`src/rtl/game_pkg.sv`:
```
// Shared game types: grid bounds, tile coordinate type and the move
// direction used by the hero arbiter.
package game_pkg;

  localparam logic [3:0] GRID_MAX = 4'd15;

  typedef logic [3:0] coord_t;

  typedef enum logic [2:0] {
    DIR_NONE,
    DIR_LEFT,
    DIR_RIGHT,
    DIR_UP,
    DIR_DOWN
  } dir_e;

  // Button-vector bit for a direction; bit order is {down, up, right, left}.
  function automatic logic [3:0] dir_onehot(dir_e d);
    case (d)
      DIR_LEFT:  return 4'b0001;
      DIR_RIGHT: return 4'b0010;
      DIR_UP:    return 4'b0100;
      DIR_DOWN:  return 4'b1000;
      default:   return 4'b0000;
    endcase
  endfunction

endpackage

```
`src/rtl/btn_sync_edge.sv`:
```
// Two-flop synchroniser for one raw button plus a rising-edge press pulse.
// A button that is still held when reset is released must be let go before
// it can produce a press or a held level again, so a held button never
// looks like a fresh press after reset.
module btn_sync_edge (
  input  logic clk_1,
  input  logic rst,
  input  logic btn,
  output logic level,
  output logic press
);

  logic s1;
  logic s2;
  logic s3;
  logic settled;
  logic armed;

  // Synchroniser chain, history flop and release-after-reset tracking.
  always_ff @(posedge clk_1) begin
    if (rst) begin
      s1      <= 1'b0;
      s2      <= 1'b0;
      s3      <= 1'b0;
      settled <= 1'b0;
      armed   <= 1'b0;
    end else begin
      s1      <= btn;
      s2      <= s1;
      s3      <= s2;
      settled <= 1'b1;
      // s1 only carries a real post-reset sample once settled is set.
      if (settled && !s1) begin
        armed <= 1'b1;
      end
    end
  end

  assign level = s2 & armed;
  assign press = s2 & ~s3 & armed;

endmodule

```
`src/rtl/hero_move_ctrl.sv`:
```
// Hero tile-position controller: four synchronised buttons, one step per
// press, optional auto-repeat while the winning button is held, fixed
// priority left > right > up > down, clamped at the 16x16 grid edges.
module hero_move_ctrl
  import game_pkg::*;
#(
  parameter int START_X       = 0,
  parameter int START_Y       = 0,
  parameter int REPEAT_CYCLES = 4
) (
  input  logic       clk_1,
  input  logic       rst,
  input  logic       left,
  input  logic       right,
  input  logic       up,
  input  logic       down,
  output logic [3:0] position_hero_x,
  output logic [3:0] position_hero_y
);

  logic [3:0] btn;
  logic [3:0] level;
  logic [3:0] press;
  logic [3:0] evt;
  logic [3:0] cur_oh;
  logic       cur_held;
  logic       rep_evt;
  dir_e       win;
  dir_e       cur_reg;
  dir_e       cur_next;
  coord_t     x_reg;
  coord_t     x_next;
  coord_t     y_reg;
  coord_t     y_next;

  assign btn = {down, up, right, left};

  generate
    for (genvar gi = 0; gi < 4; gi++) begin : g_btn
      btn_sync_edge u_sync (
        .clk_1 (clk_1),
        .rst   (rst),
        .btn   (btn[gi]),
        .level (level[gi]),
        .press (press[gi])
      );
    end
  endgenerate

  // The direction that last stepped stays "current" while its button is held.
  assign cur_oh   = dir_onehot(cur_reg);
  assign cur_held = |(level & cur_oh);

  generate
    if (REPEAT_CYCLES > 0) begin : g_repeat
      localparam int CW = (REPEAT_CYCLES > 1) ? $clog2(REPEAT_CYCLES) : 1;
      localparam logic [CW-1:0] RMAX = CW'(REPEAT_CYCLES - 1);

      logic [CW-1:0] cnt_reg;
      logic [CW-1:0] cnt_next;

      // Counter value RMAX means REPEAT_CYCLES held cycles since the last step.
      assign rep_evt = cur_held && (cnt_reg == RMAX);

      // Hold counter restarts on any step, release or change of winner.
      always_comb begin
        cnt_next = cnt_reg + 1'b1;
        if (win != DIR_NONE || !cur_held) begin
          cnt_next = '0;
        end
      end

      // Hold counter register.
      always_ff @(posedge clk_1) begin
        if (rst) begin
          cnt_reg <= '0;
        end else begin
          cnt_reg <= cnt_next;
        end
      end
    end else begin : g_no_repeat
      assign rep_evt = 1'b0;
    end
  endgenerate

  // Fixed-priority arbitration; losing events are simply dropped.
  always_comb begin
    evt = press | (rep_evt ? cur_oh : 4'b0000);
    win = DIR_NONE;
    if (evt[0]) begin
      win = DIR_LEFT;
    end else if (evt[1]) begin
      win = DIR_RIGHT;
    end else if (evt[2]) begin
      win = DIR_UP;
    end else if (evt[3]) begin
      win = DIR_DOWN;
    end
  end

  // Next position with edge clamping, and next current direction.
  always_comb begin
    x_next   = x_reg;
    y_next   = y_reg;
    cur_next = cur_reg;
    case (win)
      DIR_LEFT:  x_next = (x_reg == 4'd0)    ? x_reg : x_reg - 4'd1;
      DIR_RIGHT: x_next = (x_reg == GRID_MAX) ? x_reg : x_reg + 4'd1;
      DIR_UP:    y_next = (y_reg == 4'd0)    ? y_reg : y_reg - 4'd1;
      DIR_DOWN:  y_next = (y_reg == GRID_MAX) ? y_reg : y_reg + 4'd1;
      default:   ;
    endcase
    if (win != DIR_NONE) begin
      cur_next = win;
    end else if (!cur_held) begin
      cur_next = DIR_NONE;
    end
  end

  // Position and current-direction registers.
  always_ff @(posedge clk_1) begin
    if (rst) begin
      x_reg   <= coord_t'(START_X);
      y_reg   <= coord_t'(START_Y);
      cur_reg <= DIR_NONE;
    end else begin
      x_reg   <= x_next;
      y_reg   <= y_next;
      cur_reg <= cur_next;
    end
  end

  assign position_hero_x = x_reg;
  assign position_hero_y = y_reg;

endmodule

```
`config.mk`:
```
export PLATFORM = ihp-sg13g2
export DESIGN_NAME = hero_move_ctrl
export DESIGN_NICKNAME = d
export VERILOG_FILES = /design/src/rtl/game_pkg.sv /design/src/rtl/btn_sync_edge.sv /design/src/rtl/hero_move_ctrl.sv
export SDC_FILE = /design/constraint.sdc
export NUM_CORES = 1
export LEC_CHECK = 0
export ABC_CLOCK_PERIOD_IN_PS = 1100
export BUFFER_PORTS_ARGS = -buffer_cell sg13g2_buf_2
export CAP_MARGIN = 20
export CORE_MARGIN = 25
export CORE_UTILIZATION = 35
export CTS_BUF_LIST = sg13g2_buf_8
export DETAILED_ROUTE_END_ITERATION = 8
export RECOVER_POWER = 50
export SYNTH_ARGS = -nofsm -noshare
export SYNTH_HDL_FRONTEND = slang
export SYNTH_HIERARCHICAL = 1
export SYNTH_SLANG_ARGS = --single-unit
export TNS_END_PERCENT = 1
```
`constraint.sdc`:
```
create_clock -name clk_1 -period 1.1 [get_ports clk_1]
set_input_delay 0.33 -clock clk_1 [delete_from_list [all_inputs] [get_ports clk_1]]
set_output_delay 0.33 -clock clk_1 [all_outputs]
set_load 0.01 [all_outputs]
```
After elaboration in Yosys (flattened, before gate mapping)
Cells that the tools add are included.

Output and inout bits: 8. Bits in registers: 30.

Muxes and demuxes: 15. $add $sub $neg: 5. Equality and inequality tests: 16. Bitwise gates (word level): 18. Reductions and logical operators: 20.

Operators with widths (number): 2-to-1 mux 4 bit (5); 2-to-1 mux 3 bit (6); case mux 4 bit (2 select lines) (2); case mux 4 bit (4 select lines) (1); AND 1 bit (12); equality test 3 x 2 -> 1 bit (second input constant) (4); adder 4 x 1 -> 4 bit (second input constant) (2); equality test 4 bit (second input constant) (2); zero test 4 bit (2); inequality test 2 bit (second input constant) (4); subtractor 4 x 1 -> 4 bit (second input constant) (2); equality test 3 x 1 -> 1 bit (second input constant) (2); equality test 3 bit (second input constant) (2); AND reduction 3 bit (2); logical AND 1 bit (5); zero test 1 bit (5); AND 4 bit (1); NOT 1 bit (4); bitwise OR 4 bit (1); nonzero test 2 bit (2); OR reduction 4 bit (1); nonzero test 3 bit (1); adder 2 x 1 -> 2 bit (second input constant) (1); equality test 2 bit (second input constant) (1); other kinds (4) (4).

Longest topological paths before layout
Word-level depth: 14. Mapped depth: 8. Mapped depth without buffers: 8.

Modules after synthesis
The synthesis kept the hierarchy.

Modules (own cells, without submodules): hero_move_ctrl (times used 1, area each 1631.1 µm², seq. area each 636.9 µm², cells each 117); btn_sync_edge (times used 4, area each 332.0 µm², seq. area each 244.9 µm², cells each 15).

Least setup slack after synthesis
No wires, ideal clock.

Kind: register -> register. Start point: register g_btn[1].u_sync.s2. End point: register x_reg[1] (netlist: position_hero_x[1]). Cell stages (with the launch flop): 8. Library setup time: 126 ps. Data required time: 974 ps. Arrival time: 1072 ps. Buffers on the path: 0. Slack: -98 ps. Clock period less this slack: 1198 ps. Path through: dfrbpq_1 and2_2 nand3b_1 a21o_1 a21o_1 a221oi_1 a21o_1 a21oi_1.

Cells in the longest elaborated chain, start to end: 13.

Ends and longest elaborated chain: start, declared (line btn_sync_edge.sv:14) `logic s2;`; start signal, assigned (line btn_sync_edge.sv:23) `s2 <= 1'b0;`; start signal, assigned (line btn_sync_edge.sv:29) `s2 <= s1;`; AND 1 bit (*) (line btn_sync_edge.sv:39) `assign level = s2 & armed;`; named net level[1] (line hero_move_ctrl.sv:22) `logic [3:0] level;`; AND 4 bit (*) (line hero_move_ctrl.sv:52) `assign cur_held = |(level & cur_oh);`; OR reduction 4 bit (*) (line hero_move_ctrl.sv:52); logical AND 1 bit (*) (line hero_move_ctrl.sv:63) `assign rep_evt = cur_held && (cnt_reg == RMAX);`; 2-to-1 mux 4 bit (*) (line hero_move_ctrl.sv:88) `evt = press | (rep_evt ? cur_oh : 4'b0000);`; bitwise OR 4 bit (*) (line hero_move_ctrl.sv:88); 2-to-1 mux 3 bit (line hero_move_ctrl.sv:96) `end else if (evt[3]) begin`; 2-to-1 mux 3 bit (line hero_move_ctrl.sv:94) `end else if (evt[2]) begin`; 2-to-1 mux 3 bit (line hero_move_ctrl.sv:92) `end else if (evt[1]) begin`; 2-to-1 mux 3 bit (*) (line hero_move_ctrl.sv:90) `if (evt[0]) begin`; equality test 3 x 2 -> 1 bit / equality test 3 x 1 -> 1 bit (equally long branches) (line hero_move_ctrl.sv:106) `case (win)`; inequality test 2 bit (no source line) / nonzero test 2 bit (equally long branches); AND reduction 3 bit (no source line); end signal, assigned (line hero_move_ctrl.sv:123) `x_reg <= coord_t'(START_X);`; end signal, assigned (line hero_move_ctrl.sv:127) `x_reg <= x_next;`; end, declared (line hero_move_ctrl.sv:31) `coord_t x_reg;`.

Mark *: on every way through the listed nets, which the timed path passes. The rest lies on a longest branch. A chain may end at the register's enable or synchronous reset.

Worst setup path in the final report
Start point: register g_btn[3].u_sync.s2. End point: register y_reg[2] (netlist: position_hero_y[2]).

Cells in the longest elaborated chain, start to end: 13.

Ends and longest elaborated chain: start, declared (line btn_sync_edge.sv:14); start signal, assigned (line btn_sync_edge.sv:23); start signal, assigned (line btn_sync_edge.sv:29); AND 1 bit (*) (line btn_sync_edge.sv:39); named net level[3] (line hero_move_ctrl.sv:22); AND 4 bit (*) (line hero_move_ctrl.sv:52); OR reduction 4 bit (*) (line hero_move_ctrl.sv:52); logical AND 1 bit (*) (line hero_move_ctrl.sv:63); 2-to-1 mux 4 bit (*) (line hero_move_ctrl.sv:88); bitwise OR 4 bit (*) (line hero_move_ctrl.sv:88); 2-to-1 mux 3 bit (line hero_move_ctrl.sv:96); 2-to-1 mux 3 bit (line hero_move_ctrl.sv:94); 2-to-1 mux 3 bit (line hero_move_ctrl.sv:92); 2-to-1 mux 3 bit (*) (line hero_move_ctrl.sv:90); equality test 3 bit / equality test 3 x 2 -> 1 bit (equally long branches) (line hero_move_ctrl.sv:106); inequality test 2 bit (no source line) / nonzero test 2 bit (equally long branches); AND reduction 3 bit (no source line); end signal, assigned (line hero_move_ctrl.sv:124) `y_reg <= coord_t'(START_Y);`; end signal, assigned (line hero_move_ctrl.sv:128) `y_reg <= y_next;`; end, declared (line hero_move_ctrl.sv:33) `coord_t y_reg;`.

Marked as above.

==> impl_table.tex <==
\begin{tabular}{lr}
\hline
Metric & Value \\
\hline
\multicolumn{2}{l}{\textbf{Outcome}} \\
\quad Outcome & complete, but fails checks \\
\quad Violated checks & setup timing \\
\multicolumn{2}{l}{\textbf{STA}} \\
\quad Pins over their fanout limit & 0 \\
\quad Time the final worst path needs with I/O delays and setup & 1.27 ns \\
\quad Final WS setup & -0.166 ns \\
\quad Largest clock skew in the final design & 0.00277 ns \\
\quad Fraction of the cycle the final worst path needs & 115\% \\
\quad Worst slew margin relative to its limit & 91.4\% \\
\quad Maximum achievable frequency & 0.790 GHz \\
\quad Fin. max-slew vios & 0 \\
\quad Number of endpoints failing setup at the final stage & 10 \\
\quad Transition time at the pin with the least slew margin & 0.216 ns \\
\quad Hold WS & 0.265 ns \\
\quad Unrepaired setup endpoints after global routing & yes \\
\quad Hold violation total from the final report & 0 \\
\multicolumn{2}{l}{\textbf{Synth}} \\
\quad Proportion of netlist area held by the largest area contributor & 54.6\% \\
\quad Mean post-synth cell area & 16.7 µm² \\
\quad Largest area contributor in the netlist & sg13g2\_dfrbpq\_1 \\
\quad Top-count cell post-synth & sg13g2\_dfrbpq\_1 \\
\quad Fraction of the yosys area taken by sequential cells & 54.6\% \\
\quad Primary FF master, synth & sg13g2\_dfrbpq\_1 \\
\quad Count of distinct cell types in the synthesized netlist & 28 \\
\quad Top cell types by occurrence after synthesis & sg13g2\_dfrbpq\_1, sg13g2\_nor2b\_1, sg13g2\_a21oi\_1 \\
\quad Synthesized area & 2960 µm² \\
\quad Warnings from Yosys & 7 \\
\quad Instance count of the mapped netlist & 177 \\
\quad Ranking of synthesized cells by area & sg13g2\_dfrbpq\_1, sg13g2\_nor2b\_1, sg13g2\_a21oi\_1, sg13g2\_nor2\_1, sg13g2\_nand3\_1 \\
\quad Count of state elements after synthesis & 33 \\
\multicolumn{2}{l}{\textbf{CTS}} \\
\quad Num Clock Sinks & 33 \\
\quad Clock transition at the registers of the reported paths & 0.03 ns \\
\quad H-tree Lvls & 3 \\
\quad Number of hold-repair buffers added at the cts stage & 0 \\
\quad Clk Latency, worst-skew pair & 0.17 ns \\
\quad Maximum count of clock buffers along a single path & 2 \\
\quad Clock tree from TritonCTS & built \\
\quad Root Driver & sg13g2\_buf\_8 \\
\quad Number of buffers created by CTS & 9 \\
\multicolumn{2}{l}{\textbf{Power}} \\
\quad Net switching share of the total power & 15.3\% \\
\quad Worst voltage drop across the vdd grid & 6.05 mV \\
\quad Sequential power share & 60.8\% \\
\quad P\_int & 2340 µW \\
\quad Portion of total power attributed to combinational logic & 4.2\% \\
\quad Pwr per Cell Area & 710 nW/µm² \\
\quad Total power draw & 2760 µW \\
\quad Net Sw Power & 423 µW \\
\quad Static leakage & 0.270 µW \\
\quad Share of total power in the clock network & 35.0\% \\
\multicolumn{2}{l}{\textbf{Route}} \\
\quad Initial drt markers & 95 \\
\quad Length of the first detailed-routing pass in iterations & 4 \\
\quad Remaining antenna violation count after routing & 0 \\
\quad Via-per-instance ratio & 4.79 \\
\quad Aggregate routed wire length & 4.84 mm \\
\quad Overall via count from detail\_route & 1342 \\
\quad Final routed wire length divided by cell count & 17.3 µm \\
\quad DRC & 0 \\
\multicolumn{2}{l}{\textbf{Floorplanning}} \\
\quad Site row count & 23 \\
\quad Tapcell Cnt & 0 \\
\quad Horizontal extent of the die & 142 µm \\
\quad Area inside the core boundary & 7930 µm² \\
\quad Die H & 142 µm \\
\quad Starting utilization of the core area & 37.3\% \\
\quad Boundary Pins & 14 \\
\quad Die area & 20100 µm² \\
\multicolumn{2}{l}{\textbf{Run}} \\
\quad Count of maximum capacitance violations & 0 \\
\multicolumn{2}{l}{\textbf{Critical path}} \\
\quad CP Class & flip-flop to flip-flop \\
\quad CP top delay family & simple AND/OR/NAND/NOR gates \\
\quad Startpoint class of the critical path & flip-flop \\
\quad Endpoint required time on the critical path & 1.15 ns \\
\quad Worst Setup End Kind & flip-flop \\
\quad Max Fanout on Critical Path & 3 \\
\quad Cells along the critical path & and2\_2 -> nand3b\_1 -> o21ai\_1 -> and3\_2 -> nand4\_1 -> a21oi\_1 -> mux2\_1 \\
\quad CP arrival & 1.32 ns \\
\quad Total buffers and inverters traversed by the critical path & 0 \\
\quad Biggest cell delay along the critical path & 0.19 ns \\
\quad Highest-delay cell along the critical path & sg13g2\_and3\_2 \\
\multicolumn{2}{l}{\textbf{Layout}} \\
\quad Post-layout net count & 281 \\
\quad Fillers & 473 \\
\quad Count of antenna diodes in the layout & 0 \\
\quad Final cell count without fillers & 280 \\
\quad Layout-stage area growth over the synthesis result & 31.6\% \\
\quad Ratio of cells with drive above 1 in the final layout & 14.3\% \\
\multicolumn{2}{l}{\textbf{Place}} \\
\quad DP Cell Count & 257 \\
\quad Detail Placement HPWL & 3.59 mm \\
\quad Port Buffers & 13 \\
\quad Routability cong. & 0.482 \\
\multicolumn{2}{l}{\textbf{GRT}} \\
\quad Number of antenna violations at the first check in global routing & 0 \\
\quad Via count of the first global-routing pass & 1470 \\
\quad Global-route wire length before repair & 8.17 mm \\
\quad Leftover overflow at the end of global routing & 0 \\
\quad Maximum number of pins on one net before global-route repair & 9 \\
\quad Global-route usage over all layers & 3.77\% \\
\multicolumn{2}{l}{\textbf{Worst hold path}} \\
\quad Hold/Removal Path Class & flip-flop to flip-flop \\
\hline
\end{tabular}
## layout make-up
type	instances	area, µm²	share of cell area (%)
flip-flops and latches	33	1620	41.5
multi-input cells	122	1230	31.6
repair buffers	61	475	12.2
tie cells	33	240	6.15
clock buffers	9	212	5.45
inverters	15	81.6	2.10
clock inverters	7	38.1	0.979
## per-layer routing
layer / wire length [µm] / vias to the layer above / global-route usage (%)
Metal4: 170 / 0 / 0.302
Metal1: - / 782 / -
Metal5: 0 / - / 0
Metal3: 1930 / 32 / 5.80
Metal2: 2740 / 528 / 9.41
## layout by cell type (no fill, tap or decap), types with 5 or more instances in the layout
master           instances
sg13g2_nor2b_2           5
sg13g2_dfrbpq_1         33
sg13g2_nand2_1           8
sg13g2_inv_1            22
sg13g2_and2_1            5
sg13g2_buf_8             9
sg13g2_a21o_1            5
sg13g2_buf_1            43
sg13g2_nor2_1           15
sg13g2_nor2b_1          17
sg13g2_nand3_1          11
sg13g2_tiehi            33
sg13g2_a21oi_1          14
sg13g2_buf_2            18
sg13g2_o21ai_1           7
## worst paths after layout
| path | slack, ns | cells after the start | startpoint | endpoint |
|---|---|---|---|---|
| hold / removal | 0.26 | 1 | g_btn[3].u_sync/s1$_SDFF_PP0_ | g_btn[3].u_sync/s2$_SDFF_PP0_ |
| setup reg to reg | -0.17 | 7 | g_btn[3].u_sync/s2$_SDFF_PP0_ | position_hero_y[2]$_SDFFE_PP0P_ |
| hold reg to reg | 0.26 | 1 | g_btn[3].u_sync/s1$_SDFF_PP0_ | g_btn[3].u_sync/s2$_SDFF_PP0_ |
| setup / recovery | -0.17 | 7 | g_btn[3].u_sync/s2$_SDFF_PP0_ | position_hero_y[2]$_SDFFE_PP0P_ |
## power by group through the flow
stage / Clock (µW) / Sequential [µW] / Combinational [µW]
3_5_place_dp: 0 / 1690 / 113
5_1_grt: 1060 / 1680 / 133
4_1_cts: 999 / 1680 / 114
2_1_floorplan: 0 / 1690 / 66.7
3_3_place_gp: 0 / 1690 / 111
6_report: 966 / 1680 / 116
## worst register-to-register path: stages (launching register included)
cell,delay (ns)
sg13g2_dfrbpq_1,0.17
sg13g2_and2_2,0.11
sg13g2_nand3b_1,0.13
sg13g2_o21ai_1,0.16
sg13g2_and3_2,0.19
sg13g2_nand4_1,0.10
sg13g2_a21oi_1,0.11
sg13g2_mux2_1,0.18
## repair_timing
action                                 in CTS  in global routing
resized for setup                           3                  3
setup buffers                               7                  0
setup endpoints to repair                  12                 13
pin swaps                                  18                  7
endpoints found under the hold margin       0                  0
## kinds of logic (layout without fill, tap and decap cells)
logic type             Yosys count  after routing  synth area share (%)
AND/OR/NAND/NOR                 86             86                  27.3
buffers and inverters           17             92                  3.31
XOR/XNOR                         4              4                  1.96
AO/OA/AOI/OAI                   29             29                  9.69
flip-flops                      33             33                  54.6
multiplexers                     3              3                  1.84
other                            5             33                  1.23
## per-stage QoR
step	instance area [µm²]	setup TNS (ns)	util, %	setup WS [ns]
6_report	3890	-1.12	49.1	-0.166
5_1_grt	3890	-2.43	49.1	-0.275
4_1_cts	3890	-0.945	49.0	-0.159
3_5_place_dp	3570	-0.912	45.0	-0.164
3_3_place_gp	3570	-0.646	45.0	-0.127
2_1_floorplan	3160	-0.255	-	-0.0783
(Power assumes the default switching activity.)
